<file path="src/rtl/watch_pkg.sv">
// ----------------------------------------------------------------------------
// watch_pkg
// Shared types and limits for the BCD timekeeper.
//   bcd_t        : one BCD digit (4 bits)
//   time_t       : packed hh:mm:ss digits plus PM flag
//   hour_mode_e  : 24-hour or 12-hour (AM/PM) counting
//   *_MAX/_MIN   : digit and hour limits used by the cascade and load checks
//   tens_units_ok / hour_ok : legality checks for loaded digit pairs
// ----------------------------------------------------------------------------
package watch_pkg;

   typedef logic [3:0] bcd_t;

   typedef struct packed {
      bcd_t h10;
      bcd_t h1;
      bcd_t m10;
      bcd_t m1;
      bcd_t s10;
      bcd_t s1;
      logic pm;
   } time_t;

   typedef enum logic {
      HOUR_24 = 1'b0,
      HOUR_12 = 1'b1
   } hour_mode_e;

   localparam bcd_t       SEC_TENS_MAX = 4'd5;
   localparam bcd_t       UNITS_MAX    = 4'd9;
   localparam logic [7:0] HOUR24_MAX   = 8'd23;
   localparam logic [7:0] HOUR12_MIN   = 8'd1;
   localparam logic [7:0] HOUR12_MAX   = 8'd12;

   // Seconds/minutes pair: tens 0..5, units 0..9.
   function automatic logic tens_units_ok(bcd_t tens, bcd_t units);
      return (tens <= SEC_TENS_MAX) && (units <= UNITS_MAX);
   endfunction

   // Hour pair legal for the selected mode (00..23 or 01..12).
   function automatic logic hour_ok(hour_mode_e mode, bcd_t h10, bcd_t h1);
      logic [7:0] hv;
      if ((h10 > UNITS_MAX) || (h1 > UNITS_MAX))
         return 1'b0;
      hv = ({4'd0, h10} * 8'd10) + {4'd0, h1};
      if (mode == HOUR_24)
         return hv <= HOUR24_MAX;
      return (hv >= HOUR12_MIN) && (hv <= HOUR12_MAX);
   endfunction

endpackage

</file>
<file path="src/rtl/tick_gen.sv">
// ----------------------------------------------------------------------------
// tick_gen
// Prescaler producing one tick every CLK_DIV enabled clock cycles.
//   clk  : rising-edge clock
//   rst  : synchronous active-high reset, clears the count
//   en   : count enable; 0 freezes the count and suppresses tick
//   clr  : synchronous clear (restarts the second); suppresses tick
//   tick : high for the cycle in which the count sits at CLK_DIV-1
// ----------------------------------------------------------------------------
module tick_gen #(
   parameter int unsigned CLK_DIV = 50_000_000
) (
   input  logic clk,
   input  logic rst,
   input  logic en,
   input  logic clr,
   output logic tick
);

   localparam int unsigned          CNT_W   = $clog2(CLK_DIV);
   localparam logic [CNT_W-1:0]     CNT_MAX = CNT_W'(CLK_DIV - 1);

   logic [CNT_W-1:0] cnt;
   logic             at_max;

   assign at_max = (cnt == CNT_MAX);

   // NOTE: clocked state uses non-blocking (<=) so every register samples
   // pre-edge values; blocking here would create order-dependent races.
   always_ff @(posedge clk) begin
      if (rst)
         cnt <= '0;
      else if (clr)
         cnt <= '0;
      else if (en)
         cnt <= at_max ? '0 : cnt + CNT_W'(1);
   end

   // A cleared second never reports its wrap, so a load discards it.
   assign tick = en && at_max && !clr;

endmodule

</file>
<file path="src/rtl/bcd_timekeeper.sv">
// ----------------------------------------------------------------------------
// bcd_timekeeper
// BCD hh:mm:ss clock with 24h or 12h (AM/PM) counting and checked time load.
//   clk, rst            : rising-edge clock, synchronous active-high reset
//   en                  : count enable (freezes prescaler and time when 0)
//   load, ld_*          : one-cycle time-set strobe and BCD digits to load
//   ld_pm               : PM flag to load (12h mode only)
//   hour_10..sec1, pm   : registered BCD time and PM flag
//   tick_1hz            : one-cycle pulse per elapsed second
//   load_err            : one-cycle pulse when a load carried illegal digits
// ----------------------------------------------------------------------------
module bcd_timekeeper
   import watch_pkg::*;
#(
   parameter int unsigned CLK_DIV  = 50_000_000,
   parameter bit          MODE_12H = 1'b0
) (
   input  logic       clk,
   input  logic       rst,
   input  logic       en,
   input  logic       load,
   input  logic [3:0] ld_hour_10,
   input  logic [3:0] ld_hour1,
   input  logic [3:0] ld_min_10,
   input  logic [3:0] ld_min1,
   input  logic [3:0] ld_sec_10,
   input  logic [3:0] ld_sec1,
   input  logic       ld_pm,
   output logic [3:0] hour_10,
   output logic [3:0] hour1,
   output logic [3:0] min_10,
   output logic [3:0] min1,
   output logic [3:0] sec_10,
   output logic [3:0] sec1,
   output logic       pm,
   output logic       tick_1hz,
   output logic       load_err
);

   localparam hour_mode_e MODE = MODE_12H ? HOUR_12 : HOUR_24;

   // Midnight shows as 12:00:00 AM in 12h mode.
   localparam time_t RST_TIME = '{
      h10: (MODE == HOUR_12) ? 4'd1 : 4'd0,
      h1 : (MODE == HOUR_12) ? 4'd2 : 4'd0,
      m10: 4'd0, m1: 4'd0, s10: 4'd0, s1: 4'd0, pm: 1'b0
   };

   time_t cur_q;
   time_t nxt;
   time_t ld_time;
   logic  load_ok;
   logic  load_acc;
   logic  sec_wrap;
   logic  min_wrap;

   // ---------------- load check ----------------
   assign load_ok  = tens_units_ok(ld_sec_10, ld_sec1)
                  && tens_units_ok(ld_min_10, ld_min1)
                  && hour_ok(MODE, ld_hour_10, ld_hour1);
   assign load_acc = load && load_ok;

   assign ld_time = '{
      h10: ld_hour_10, h1: ld_hour1,
      m10: ld_min_10,  m1: ld_min1,
      s10: ld_sec_10,  s1: ld_sec1,
      pm : (MODE == HOUR_12) ? ld_pm : 1'b0
   };

   // ---------------- prescaler ----------------
   tick_gen #(
      .CLK_DIV(CLK_DIV)
   ) u_tick_gen (
      .clk (clk),
      .rst (rst),
      .en  (en),
      .clr (load_acc),
      .tick(tick_1hz)
   );

   // ---------------- digit cascade ----------------
   assign sec_wrap = (cur_q.s10 == SEC_TENS_MAX) && (cur_q.s1 == UNITS_MAX);
   assign min_wrap = (cur_q.m10 == SEC_TENS_MAX) && (cur_q.m1 == UNITS_MAX);

   // NOTE: nxt starts as a full copy of cur_q so every path assigns every
   // field; without that default this block would infer latches.
   always_comb begin
      nxt = cur_q;

      if (cur_q.s1 == UNITS_MAX) begin
         nxt.s1  = '0;
         nxt.s10 = sec_wrap ? '0 : cur_q.s10 + 4'd1;
      end else begin
         nxt.s1 = cur_q.s1 + 4'd1;
      end

      if (sec_wrap) begin
         if (cur_q.m1 == UNITS_MAX) begin
            nxt.m1  = '0;
            nxt.m10 = min_wrap ? '0 : cur_q.m10 + 4'd1;
         end else begin
            nxt.m1 = cur_q.m1 + 4'd1;
         end
      end

      if (sec_wrap && min_wrap) begin
         if (MODE == HOUR_24) begin
            if (cur_q.h10 == 4'd2 && cur_q.h1 == 4'd3) begin
               nxt.h10 = '0;
               nxt.h1  = '0;
            end else if (cur_q.h1 == UNITS_MAX) begin
               nxt.h10 = cur_q.h10 + 4'd1;
               nxt.h1  = '0;
            end else begin
               nxt.h1 = cur_q.h1 + 4'd1;
            end
         end else begin
            // 12h: 11 -> 12 flips AM/PM, 12 -> 01 keeps it.
            if (cur_q.h10 == 4'd1 && cur_q.h1 == 4'd1) begin
               nxt.h1 = 4'd2;
               nxt.pm = ~cur_q.pm;
            end else if (cur_q.h10 == 4'd1 && cur_q.h1 == 4'd2) begin
               nxt.h10 = '0;
               nxt.h1  = 4'd1;
            end else if (cur_q.h1 == UNITS_MAX) begin
               nxt.h10 = 4'd1;
               nxt.h1  = '0;
            end else begin
               nxt.h1 = cur_q.h1 + 4'd1;
            end
         end
      end
   end

   // ---------------- time register ----------------
   always_ff @(posedge clk) begin
      if (rst) begin
         cur_q    <= RST_TIME;
         load_err <= 1'b0;
      end else begin
         load_err <= load && !load_ok;
         if (load_acc)
            cur_q <= ld_time;
         else if (tick_1hz)
            cur_q <= nxt;
      end
   end

   assign hour_10 = cur_q.h10;
   assign hour1   = cur_q.h1;
   assign min_10  = cur_q.m10;
   assign min1    = cur_q.m1;
   assign sec_10  = cur_q.s10;
   assign sec1    = cur_q.s1;
   assign pm      = cur_q.pm;

endmodule

</file>
<file path="config.mk">
export PLATFORM = ihp-sg13g2
export DESIGN_NAME = bcd_timekeeper
export DESIGN_NICKNAME = d
export VERILOG_FILES = /design/src/rtl/watch_pkg.sv /design/src/rtl/tick_gen.sv /design/src/rtl/bcd_timekeeper.sv
export SDC_FILE = /design/constraint.sdc
export NUM_CORES = 1
export LEC_CHECK = 0
export CAP_MARGIN = 20
export CORE_ASPECT_RATIO = 0.7
export CORE_MARGIN = 25
export CORE_UTILIZATION = 50
export CTS_CLUSTER_DIAMETER = 60
export DETAILED_ROUTE_END_ITERATION = 12
export DONT_BUFFER_PORTS = 1
export GPL_TIMING_DRIVEN = 0
export PLACE_DENSITY = 0.79
export SYNTH_ARGS = -nofsm -noshare
export SYNTH_HDL_FRONTEND = slang
export SYNTH_HIERARCHICAL = 1
export SYNTH_SLANG_ARGS = --single-unit
</file>
<file path="constraint.sdc">
create_clock -name clk -period 3.65 [get_ports clk]
set_input_delay 0 -clock clk [delete_from_list [all_inputs] [get_ports clk]]
set_output_delay 0 -clock clk [all_outputs]
set_load 0.005 [all_outputs]
</file>
* Word level (Yosys, flattened, before mapping)
Index checks and enable logic that the tools add are counted.
Word-level totals: flip-flop bits (word level) 51, input bits 29, output and inout bits 27
Operators by class: $add $sub $neg 8, multiply operators 1, $lt $le $gt $ge 7, equal/unequal tests 8, mux-type cells 17, reductions and logical operators 27
Operator list (number):
- $mux W25 | 2
- $mux W4 | 8
- $add A26 B1 Y26 const B | 1
- $eq A26 B26 Y1 const B | 1
- $mux W26 | 1
- $add A4 B1 Y4 const B | 6
- $mux W8 | 3
- $eq A4 B4 Y1 const B | 3
- $logic_and A1 B1 Y1 | 12
- $reduce_bool A2 Y1 | 5
- $add A8 B4 Y8 | 1
- $eq A4 B2 Y1 const B | 2
- $eq A4 B3 Y1 const B | 2
- $gt A4 B4 Y1 const B | 2
- $le A4 B3 Y1 const B | 2
- $le A4 B4 Y1 const B | 2
- $le A8 B5 Y1 const B | 1
- $mul A4 B3 Y7 const B | 1
- $reduce_and A2 Y1 | 3
- $reduce_and A3 Y1 | 2
- $mux W1 | 3
- $reduce_bool A3 Y1 | 1
- $logic_not A1 Y1 | 2
- $reduce_or A2 Y1 | 1
- $logic_or A1 B1 Y1 | 1

* Longest topological paths before layout
Gate-level depths: netlist (run 1).
word-level depth 10, gate-level depth with buffers 15

* Modules after synthesis
The synthesis (run 1) kept the hierarchy.
By module, submodules not included:
- bcd_timekeeper | times used 1, cells each 207, area each 2977.4 µm², sequential area each 1224.7 µm²
- tick_gen | times used 1, cells each 168, area each 2805.1 µm², sequential area each 1273.7 µm²

* Worst setup path before layout (run 1)
No wires, ideal clock.
path kind register -> register, from register u_tick_gen.cnt[22], to register cur_q (netlist bit hour_10[3]), setup time 0.121 ns, arrival time 1.934 ns, data required time 3.529 ns, setup slack 1.595 ns, cell stages (with the launch flop) 13, buffers on the path 3, clock period less this slack 2.055 ns, path through dfrbpq_1 > nand4_1 > or4_1 > buf_2 > nor4_1 > and2_1 > buf_4 > and4_2 > and3_1 > buf_8 > nand4_1 > xor2_1 > nor2_2
On the way: word-level cells in the longest chain between the ends 5
RTL lines:
- start, declared | RTL line tick_gen.sv:23 | logic [CNT_W-1:0] cnt;
- start signal, assigned | RTL line tick_gen.sv:36 | cnt <= at_max ? '0 : cnt + CNT_W'(1);
- $eq A26 B26 Y1 | RTL line tick_gen.sv:26 | assign at_max = (cnt == CNT_MAX);
- $logic_and A1 B1 Y1 (2 in series) | RTL line tick_gen.sv:40 | assign tick = en && at_max && !clr;
- via tick_1hz | RTL line bcd_timekeeper.sv:36 | output logic tick_1hz,
- $reduce_bool A2 Y1 (no source line)
- $reduce_and A3 Y1 (no source line)
- end signal, assigned | RTL line bcd_timekeeper.sv:143 | cur_q <= ld_time;
- end signal, assigned | RTL line bcd_timekeeper.sv:145 | cur_q <= nxt;
- end, declared | RTL line bcd_timekeeper.sv:49 | time_t cur_q;
The timed path passes the listed nets, and every way through them passes these cells. A chain may end at the register's enable or synchronous reset.

* Worst setup path in the final report (run 1)
from register u_tick_gen.cnt[7], to register cur_q (netlist bit sec_10[1])
On the way: word-level cells in the longest chain between the ends 5
RTL lines (RTL line):
- $eq A26 B26 Y1 | tick_gen.sv:26
- $logic_and A1 B1 Y1 (2 in series) | tick_gen.sv:40
- via tick_1hz | bcd_timekeeper.sv:36
- $reduce_bool A2 Y1 (no source line)
- $reduce_and A2 Y1 (no source line)
The timed path passes the listed nets, and every way through them passes these cells.

==> metrics.md, run 1 <==
| Metric | Value |
|---|---|
| Rows | 23 |
| HP Class | in2reg |
| Final Max Slew Viols | 0 |
| Final worst path period need | between 2000 and 3000 ps |
| R2r worst-path depth | 15 |
| Hold Vio Cnt, Final | 0 |
| Iteration-0 DRC count of the detailed router | 307 |
| Final Cycle Share | 0.7899 |
| I/O pin total | 56 |
| Synth unique cells | 37 |
| Drt pass-1 iters | 4 |
| Via count | 3033 |
| WL Metal4 | 473 um |
| WP data arrival | 3010 ps |
| Worst relative slew slack | 0.7788 |
| Die width | 178.5 um |
| Largest net degree at the start of global routing | 9 |
| Max-fanout violation count | 0 |
| RD Place Congestion | 0.4987 |
| H-tree depth | 3 |
| Register area share after synthesis | 0.4321 |
| Cts repair resizes | 0 |
| CP startpoint kind | flip-flop |
| Hold_buf cts | 27 |
| Clock power share | 0.215 |
| Port Buf Inserts | 0 |
| Initial Utilization | 0.5209 |
| Unrepaired setup endpoints after global routing | no |
| Final Power | 1.031 mW |
| Most frequent cells in the layout | dfrbpq_1 (51), tiehi (51), nor2_1 (43), o21ai_1 (37), dlygate4sd3_1 (27) |
| Fill cell count | 569 |
| CTS buffer count | 9 |
| CTS tree | built |
| Share of cells above drive strength 1 | 0.06042 |
| Hold path startpoint | en |
| P&R area growth vs syn | 18.39% |
| Cell-internal power | 876.2 uW |
| Reg-to-Reg End | sec_10[1]$_SDFFE_PP0P_ |
| Clock root cell | buf_4 |
| Antenna cell count | 0 |
| Metal2 WL | 6417 um |
| Post-route DRC | 0 |
| Core area | 0.01110 mm^2 |
| Tap cells | 0 |
| Hold path endpoint | u_tick_gen/cnt[7]$_SDFFE_PP0P_ |
| Post-Syn Instances | 375 |
| WP data required | approximately 3800 ps |
| Via/cell ratio | 6.319 |
| Max Root-Sink Buffers | 2 |
| Die area | approximately 0.025 mm^2 |
| Min-Delay Path Depth | 4 |
| WL/cell | 26.06 um |
| #FFs+latches synth | 51 |
| Die Span Y | 140.0 um |
| Drt total wl | 12510 um |
| Grt ovf | 0 |
| Initial antenna violation count | 0 |
| Peak VDD IR | 1.560 mV |
| GR Util All Layers | 0.06895 |
| CP endpoint kind | flip-flop |
| Metal3 Wirelength | 5596 um |
| Nets | 506 |
| Synth warn | 4 |
| Launching point of the worst reg2reg path | u_tick_gen/cnt[7]$_SDFFE_PP0P_ |
| Worst Path Class, Setup | reg2reg |
| Post-route ant nets | 0 |
| Combinational power share | 0.046 |
| Endpoints failing setup | 0 |
| Slew @ Worst Pin | 554.6 ps |
| Register share of total power | 0.739 |
| CP max FO | 8 |
| Setup repair bufs after CTS | 0 |
| Clock sink total | 51 |
| Switching power | 154.2 uW |
| Sw Share | 0.1496 |
| Crit path from | u_tick_gen/cnt[7]$_SDFFE_PP0P_ |
| Vias in the first global route | 3030 |
| Clock transition at path regs | 50 ps |
| Max-Cap Viols | 0 |
| Worst-Skew Late Latency | 240 ps |
| First-pass GRT wire length | 19580 um |
| Leakage | approximately 300 nW |
| Synth Cell Area | ~0.0058 mm^2 |
| Post-DP HPWL | 9426 um |
| Final setup TNS | 0 ps |
| Clock Skews | 7.451 ps |
| Total power per unit cell area | 150.6 mW/mm^2 |
| Status | finished, final reports clean |
| Flop2flop setup slack | between 700 and 800 ps |
| Syn_area_per_cell | roughly 15 um^2 |
| F_max | approximately 0.35 GHz |
## routing by layer
metal / vias to the layer above / part of all wire / GRT usage
Metal2: 1399 / 0.51 / 0.1685
Metal3: 98 / 0.45 / 0.1118
Metal1: 1530 / - / -
Metal5: - / 0.0018 / 0
Metal4: 6 / 0.038 / 0.001808
## worst max-delay path by stage
| stage | to | slack [ps] | cells after the start |
|---|---|---|---|
| finish | sec_10[1]$_SDFFE_PP0P_ | 770 | 15 |
| global route | sec_10[1]$_SDFFE_PP0P_ | 580 | 15 |
| CTS | sec_10[1]$_SDFFE_PP0P_ | 800 | 15 |
| detailed placement | min1[0]$_SDFFE_PP0P_ | 1040 | 17 |
| global placement | hour1[3]$_SDFFE_PP0P_ | 1180 | 12 |
| floorplan | hour_10[3]$_SDFFE_PP0P_ | 1600 | 12 |
## cell type report
type                            instances  area [um^2]  area share
Buffer                                 20        274.0     0.04002
Clock buffer                            9        130.6     0.01908
Clock inverter                          5        27.22    0.003976
Inverter                               18        97.98     0.01431
Multi-Input combinational cell        283         2890      0.4222
Sequential cell                        51         2498      0.3650
Tie cell                               52        377.4     0.05513
Timing Repair Buffer                   42        549.8     0.08031
## power by group through the flow
stage / Clock (mW) / Combinational (mW) / Sequential (mW)
2_1_floorplan: 0 / 0.0218 / 0.771
3_3_place_gp: 0 / 0.0264 / 0.772
3_5_place_dp: 0 / 0.0287 / 0.772
4_1_cts: 0.228 / 0.0456 / 0.761
5_1_grt: 0.249 / 0.0527 / 0.760
6_report: 0.222 / 0.0477 / 0.761
## cell families (layout without fill, tap and decap cells)
group                     Yosys count  count (layout)  synth area share
muxes                               5               5           0.01632
other                               3              52          0.003765
buffers and inverters              38              94           0.06432
xor gates and xnor gates           23              23           0.05774
and+or+nand+nor                   175             175            0.2840
AOI/OAI and AO/OA                  80              80            0.1418
DFF                                51              51            0.4321
## sequential cells by signal (all words and copies together), names as in the netlist
register and count:
min_10 4, load_err 1, hour_10 4, u_tick_gen/cnt 26
sec1 4, hour1 4, min1 4, sec_10 4
## critical path: stages, from the launching register on
cell and delay (ps):
dfrbpq_1 210, buf_16 90, buf_1 140, nand3b_1 130, or4_1 240, nor4_1 480, and2_1 200, buf_4 100
and4_2 250, buf_8 100, buf_1 170, nand2_1 90, o21ai_1 50, nor2_1 50, nor3_1 90, dlygate4sd3_1 380
## cells in the mapped netlist
cell type  number  area (um^2)
xnor2_1         9        130.6
or4_1           4        58.06
a221oi_1       14        203.2
tielo           1        7.258
buf_8           4        94.35
nor3_2          1        16.33
tiehi           2        14.52
mux2_1          3        54.43
or2_1           4        36.29
or3_2           1        14.52
nand2b_1       11        99.79
nand3b_1        2        25.40
nand2_1        17        123.4
buf_16          1        45.36
or3_1           9        114.3
a21o_1          4        50.80
nand4_1        17        185.1
nor2b_1         8        72.58
nor4_1          5        54.43
buf_1           7        50.80
buf_2           6        54.43
nor2_2          1        10.89
a22oi_1         2        21.70
nand3_1        17        154.2
nor3_1         17        154.2
and3_1          3        38.10
and4_2          2        32.66
xor2_1         14        203.2
and2_1          9        81.65
inv_1          18        97.98
a21oi_1        23        208.7
nor2_1         43        312.1
mux2_2          2        39.92
dfrbpq_1       51         2498
o21ai_1        37        335.7
buf_4           2        29.03
and4_1          4        58.06
## through the flow
stage | cells | util | instance area [um^2] | hold slack (ps) | setup WS (ps)
2_1_floorplan | 424 | - | 6138 | 87.61 | 1595
3_3_place_gp | 424 | 0.5530 | 6138 | 102.1 | 1183
3_5_place_dp | 439 | 0.5628 | 6247 | 98.80 | 1042
4_1_cts | 480 | 0.6167 | 6846 | 26.52 | 801.5
5_1_grt | 480 | 0.6167 | 6846 | 42.10 | 576.8
6_report | 480 | 0.6167 | 6846 | 34.76 | 766.9
Power figures use the tool's default switching activity.
==> run 2: changes to the inputs <==
Settings changed: ABC_AREA set to 1.
Clock period 3.65 ns to 2.9 ns, I/O delays scaled along.
==> run 2 against run 1 <==
  * Count of clock-buffer cells in the layout stayed put
  * Critical endpoint is now hour_10[3]$_SDFFE_PP0P_
  * Critical path depth decreased by 2
  * Utilization decreased by 2.3 points
  * Via count down 3.0%
  * Register-to-register slack improved by 230 ps
  * Final cell count up 8.8%
  * Synthesized area fell by 2.5%
  * Synthesized cell count grew 15%
  * Clock skew decreased by 3.0 ps
  * Power is 25% higher
==> metrics.md, run 2 <==
| Metric | Value |
|---|---|
| Final Power | roughly 1.3 mW |
| Clock Skews | 4.463 ps |
| GR Util All Layers | 0.06446 |
| Clock transition at path regs | about 50 ps |
| Max-fanout violation count | 0 |
| Flop2flop setup slack | 990 ps |
| WL/cell | 22.18 um |
| Leakage | 302.2 nW |
| Antenna cell count | 0 |
| Sw Share | 0.1493 |
| Most frequent cells in the layout | nand2_1 (89), nor2_1 (56), inv_1 (54), dfrbpq_1 (51), tiehi (51) |
| Largest Register | u_tick_gen/cnt |
| Post-route ant nets | 0 |
| Post-route DRC | 0 |
| Port Buf Inserts | 0 |
| Placed instance area | 0.006049 mm^2 |
| Clock root cell | buf_4 |
| HP Class | in2reg |
| Syn_area_per_cell | 13.05 um^2 |
| Tap cells | 0 |
| CTS buffer count | 9 |
| Die width | 176.9 um |
| Die Span Y | 138.8 um |
| Setup repair bufs after CTS | 0 |
| Post-Syn Instances | 432 |
| Cell-internal power | 1.094 mW |
| Iteration-0 DRC count of the detailed router | 240 |
| Max Root-Sink Buffers | 2 |
| H-tree depth | 3 |
| Fill cell count | roughly 600 |
| Combinational power share | 0.043 |
| Unrepaired setup endpoints after global routing | no |
| Crit-path max cell delay | 220 ps |
| Drt pass-1 iters | 4 |
| Vias in the first global route | 2951 |
| Grt ovf | 0 |
| WP data required | 3010 ps |
| Final setup TNS | 0 ps |
| Via count | 2941 |
| Synth unique cells | 29 |
| Total power per unit cell area | 197.5 mW/mm^2 |
| Final Max Slew Viols | 0 |
| Status | finished, final reports clean |
| Largest register FFs | 26 |
| Worst relative slew slack | 0.9091 |
| Via/cell ratio | 5.634 |
| Largest net degree at the start of global routing | 9 |
| First-pass GRT wire length | roughly 18000 um |
| CP max stage cell | o21ai_1 |
| Synth warn | 4 |
| Most common cell on crit path | nand2_1 |
| Design area | 0.006517 mm^2 |
| Max-Cap Viols | 0 |
| Clock sink total | between 50 and 60 |
| Dominant cells by area after synthesis | dfrbpq_1 (44%), nand2_1 (11%), nor2_1 (7.2%) |
| Non-Filler Instances | 522 |
| Final worst path period need | 1907 ps |
| Worst Path Class, Setup | reg2reg |
| Synth top cells by count | nand2_1 (89), nor2_1 (56), dfrbpq_1 (51) |
| Commonest non-fill, non-tap cell in the layout | nand2_1 |
| Synth Flop Type | dfrbpq_1 |
| RD Place Congestion | 0.4989 |
| Register area share after synthesis | 0.4433 |
| F_max | 0.5245 GHz |
| Initial Utilization | 0.5135 |
| Worst-path cell chain | nand2_1 -> nor2_1 -> nand3_1 -> nor2_1 -> nand2_1 -> nor2_1 -> inv_1 -> o21ai_1 -> buf_2 -> nand3_1 -> nand2_1 -> nand2_1 -> nor2b_1 |
| Nets | 548 |
| Endpoints failing setup | 0 |
| Core area | 0.01098 mm^2 |
| Post-DP HPWL | 9105 um |
| Most area-hungry cell type in the Yosys netlist | dfrbpq_1 |
| Hold Vio Cnt, Final | 0 |
| Worst-Skew Late Latency | 230 ps |
| Final Cycle Share | 0.6574 |
| Dpl ws | roughly 1000 ps |
| Switching power | 192.2 uW |
| CP endpoint kind | flip-flop |
| Die area | 0.02456 mm^2 |
| Register share of total power | 0.740 |
| WP data arrival | between 2000 and 2500 ps |
| Synth Cell Area | between 0.005 and 0.006 mm^2 |
| Share of cells above drive strength 1 | 0.04981 |
| Final setup margin | 993.4 ps |
| Rows | 23 |
| Most frequent cell after synthesis | nand2_1 |
| Slew @ Worst Pin | 227.9 ps |
| Drt total wl | 11580 um |
| P&R area growth vs syn | 15.65% |
| CP startpoint kind | flip-flop |
| CP max FO | 4 |
| Initial antenna violation count | 0 |
| Inst Count DP | approximately 500 |
| CTS tree | built |
| Post-synth top area share | 0.4433 |
| I/O pin total | 56 |
| #FFs+latches synth | between 50 and 60 |
| Peak VDD IR | 2.854 mV |
| Clock power share | 0.218 |
## run 2: cell families (layout without fill, tap and decap cells)
logic type,after synthesis,count (layout),synth area share
AND/OR/NAND/NOR,236,236,0.3439
buffers and inverters,58,99,0.05956
flip-flops,51,51,0.4433
XOR/XNOR,12,12,0.03091
AO/OA/AOI/OAI,72,72,0.1185
other,3,52,0.003864
## run 2: path summary, 6_finish.rpt
kind | startpoint | endpoint | cells after the start
worst max register to register | u_tick_gen/cnt[13]$_SDFFE_PP0P_ | hour_10[3]$_SDFFE_PP0P_ | 13
worst min-delay path | ld_hour_10[0] | hour_10[0]$_SDFFE_PP0P_ | 4
worst min register to register | u_tick_gen/cnt[6]$_SDFFE_PP0P_ | u_tick_gen/cnt[6]$_SDFFE_PP0P_ | 2
worst max-delay path | u_tick_gen/cnt[13]$_SDFFE_PP0P_ | hour_10[3]$_SDFFE_PP0P_ | 13
## run 2: metrics by stage
| stage | hold WS (ps) | util |
|---|---|---|
| after floorplan | 83.96 | - |
| after global placement | 93.73 | 0.5459 |
| after detailed placement | 100.3 | 0.5512 |
| after CTS | 3.717 | 0.5938 |
| after global routing | 3.909 | 0.5938 |
| final | 9.667 | 0.5938 |
## run 2: cell type report
type,count,area [um^2],area share
clock buffer,9,130.6,0.02004
multi-input combinational,320,2780,0.4265
inverter,49,266.7,0.04092
sequential,51,2498,0.3834
clock inverter,5,27.22,0.004176
timing repair buffer,27,368.3,0.05651
buffer,9,68.95,0.01058
tie,52,377.4,0.05791
## run 2: what timing repair did
action,in CTS,in global routing
gates resized for setup,0,0
hold endpoints to repair,32,0
hold buffers,19,0
## run 2: layer usage
layer	global-route usage	vias up	wire length (um)
Metal1	-	1560	-
Metal4	0	0	366
Metal2	0.1498	1313	5744
Metal3	0.1117	68	5469
Metal5	0	-	0
## run 2: power groups by stage
| stage | sequential [mW] | combinational, mW | clock (mW) |
|---|---|---|---|
| after global placement | 0.966 | 0.0328 | 0 |
| after floorplan | 0.966 | 0.0276 | 0 |
| after detailed placement | 0.966 | 0.0350 | 0 |
| after global routing | 0.951 | 0.0612 | 0.310 |
| after CTS | 0.952 | 0.0531 | 0.284 |
| final | 0.952 | 0.0549 | 0.280 |
## run 2: worst max-delay path: cells and delay by family, from the launching register on
family | cells | cell delay [ps]
simple gates | 10 | 1120
buf+inv | 2 | 250
compound gates | 1 | 220
flops | 1 | 200
==> run 3: changes to the inputs <==
Clock period 2.9 ns to 1.96 ns, I/O delays scaled along.
==> run 3 against run 2 <==
  * Wire length up 0.56%
  * Power increased by 48%
  * First-iteration DRC count shrank 13%
  * Non-clock buffer count increased by 1
  * Worst setup slack worse by 780 ps
  * Sequential cell count is the same
  * Worst hold slack hardly changed
  * Via count hardly changed
  * Critical endpoint is now hour1[0]$_SDFFE_PP0P_
  * Largest cell class unchanged
==> metrics.md, run 3 (synthesized netlist as in run 2, its figures left out) <==
| Metric | Value |
|---|---|
| CP startpoint kind | flip-flop |
| Fill cell count | 605 |
| CP max FO | 6 |
| Drt total wl | 11650 um |
| Vias in the first global route | between 2000 and 3000 |
| Clock sink total | around 50 |
| Clock transition at path regs | 50 ps |
| Initial Utilization | 0.5135 |
| I/O pin total | 56 |
| WP data required | around 2000 ps |
| Metal3 Wirelength | 5453 um |
| Final setup TNS | 0 ps |
| Die Span Y | 138.8 um |
| WL/cell | 22.27 um |
| Slew @ Worst Pin | 222.5 ps |
| Grt ovf | 0 |
| P&R area growth vs syn | 15.94% |
| Worst-path cell chain | nand2_1 -> nor2_1 -> nand3_1 -> nor2_1 -> nand2_1 -> nor2_2 -> inv_1 -> o21ai_1 -> buf_2 -> nand2_2 -> inv_1 -> nand2_1 -> a21oi_1 |
| Tap cells | 0 |
| Switching power | 284.5 uW |
| Status | finished, final reports clean |
| Largest register FFs | 26 |
| Die width | between 150 and 200 um |
| CTS tree | built |
| RD Place Congestion | 0.4989 |
| Post-DP HPWL | slightly above 9000 um |
| Non-Filler Instances | around 520 |
| Largest net degree at the start of global routing | 9 |
| Antenna cell count | 0 |
| Post-route ant nets | 0 |
| Commonest non-fill, non-tap cell in the layout | nand2_1 |
| Worst Path Buf+Inv | 3 |
| Largest Register | u_tick_gen/cnt |
| Post-route DRC | 0 |
| Final worst path period need | 1744 ps |
| Max-Cap Viols | 0 |
| Worst Path Class, Setup | reg2reg |
| Final Cycle Share | 0.8900 |
| Share of cells above drive strength 1 | 0.05545 |
| Inst Count DP | 489 |
| Iteration-0 DRC count of the detailed router | 209 |
| Final Power | between 1.5 and 2 mW |
| Area of the multi-input gates | between 0.002 and 0.003 mm^2 |
| Rows | 23 |
| Worst-Skew Late Latency | about 230 ps |
| Peak VDD IR | 4.244 mV |
| Crit-path max cell delay | roughly 200 ps |
| HP Class | in2reg |
| WL Metal4 | 529 um |
| First-pass GRT wire length | 18400 um |
| Reg area | 0.002498 mm^2 |
| CP max stage cell | dfrbpq_1 |
| Core area | 0.01098 mm^2 |
| Drt pass-1 iters | 4 |
| Via count | 2942 |
| Initial antenna violation count | 0 |
| Final setup margin | 215.7 ps |
| Total power per unit cell area | 291.4 mW/mm^2 |
| Hold Vio Cnt, Final | 0 |
| F_max | 0.5733 GHz |
| Die area | 0.02456 mm^2 |
| Max Root-Sink Buffers | 2 |
| Register share of total power | 0.740 |
| Combinational power share | 0.043 |
| H-tree depth | 3 |
| Port Buf Inserts | 0 |
| GR Util All Layers | 0.06446 |
| CP delay by family, top | simple AND/OR/NAND/NOR gates |
| Clock power share | 0.218 |
| WP data arrival | 1830 ps |
| Nets | 549 |
| Leakage | 301.0 nW |
| Sw Share | 0.1494 |
| Max-fanout violation count | 0 |
| Final Max Slew Viols | 0 |
| Most common cell on crit path | nand2_1 |
| Dpl ws | 59.50 ps |
| Endpoints failing setup | 0 |
| Worst relative slew slack | 0.9113 |
| Clock root cell | buf_4 |
| CP endpoint kind | flip-flop |
| Cell-internal power | 1.619 mW |
| Clock Skews | 4.881 ps |
| Most frequent cells in the layout | nand2_1 (89), nor2_1 (55), inv_1 (54), dfrbpq_1 (51), tiehi (51) |
| Metal2 WL | roughly 5700 um |
| CTS buffer count | 9 |
| Via/cell ratio | approximately 5.6 |
[run 3: cell types whose count changed in the layout (fill, tap and decap cells not counted), sizes merged]
cell,change
buf,+1
[run 3: cell type report]
cell class                      count  share of cell area
Clock buffer                        9             0.01999
Sequential cell                    51              0.3824
Inverter                           49             0.04082
Buffer                              9             0.01055
Tie cell                           52             0.05776
Clock inverter                      5            0.004166
Multi-Input combinational cell    320              0.4265
Timing Repair Buffer               28             0.05776
[run 3: metal layers]
layer	part of all wire	global-route usage	vias up
Metal5	0.000086	0	-
Metal4	0.045	0	2
Metal3	0.47	0.1117	89
Metal2	0.49	0.1498	1288
Metal1	-	-	1563
[run 3: metrics by stage]
| stage | area (um^2) | hold slack, ps | utilization |
|---|---|---|---|
| 2_1_floorplan | 5991 | 83.96 | - |
| 3_3_place_gp | 5991 | 93.73 | 0.5459 |
| 3_5_place_dp | 6049 | 100.3 | 0.5512 |
| 4_1_cts | 6517 | 3.717 | 0.5938 |
| 5_1_grt | 6534 | 3.909 | 0.5953 |
| 6_report | 6534 | 9.292 | 0.5953 |
[run 3: timing repair]
action | in CTS | in global routing
hold endpoints to repair | 32 | 0
resized for setup | 0 | 2
hold buffers | 19 | 0
endpoints found under the setup margin | 0 | 17
setup buffers | 0 | 1
[run 3: path summary, 6_finish.rpt]
path	end	cells past startpoint	slack, ps	from
max	hour1[0]$_SDFFE_PP0P_	13	220	u_tick_gen/cnt[13]$_SDFFE_PP0P_
min	hour_10[0]$_SDFFE_PP0P_	4	9	ld_hour_10[0]
max reg2reg	hour1[0]$_SDFFE_PP0P_	13	220	u_tick_gen/cnt[13]$_SDFFE_PP0P_
min reg2reg	u_tick_gen/cnt[21]$_SDFFE_PP0P_	2	300	u_tick_gen/cnt[21]$_SDFFE_PP0P_
[run 3: tightest hold or removal path: stages]
cell and delay, ps:
nor2b_1 60, a21oi_1 40, nand2_1 50, nor2b_1 70
[run 3: power by group through the flow]
stage	Combinational (mW)	Clock [mW]	Sequential, mW
after CTS	0.0785	0.421	1.41
after detailed placement	0.0517	0	1.43
after floorplan	0.0408	0	1.43
final	0.0810	0.415	1.41
after global routing	0.0907	0.458	1.41
after global placement	0.0486	0	1.43
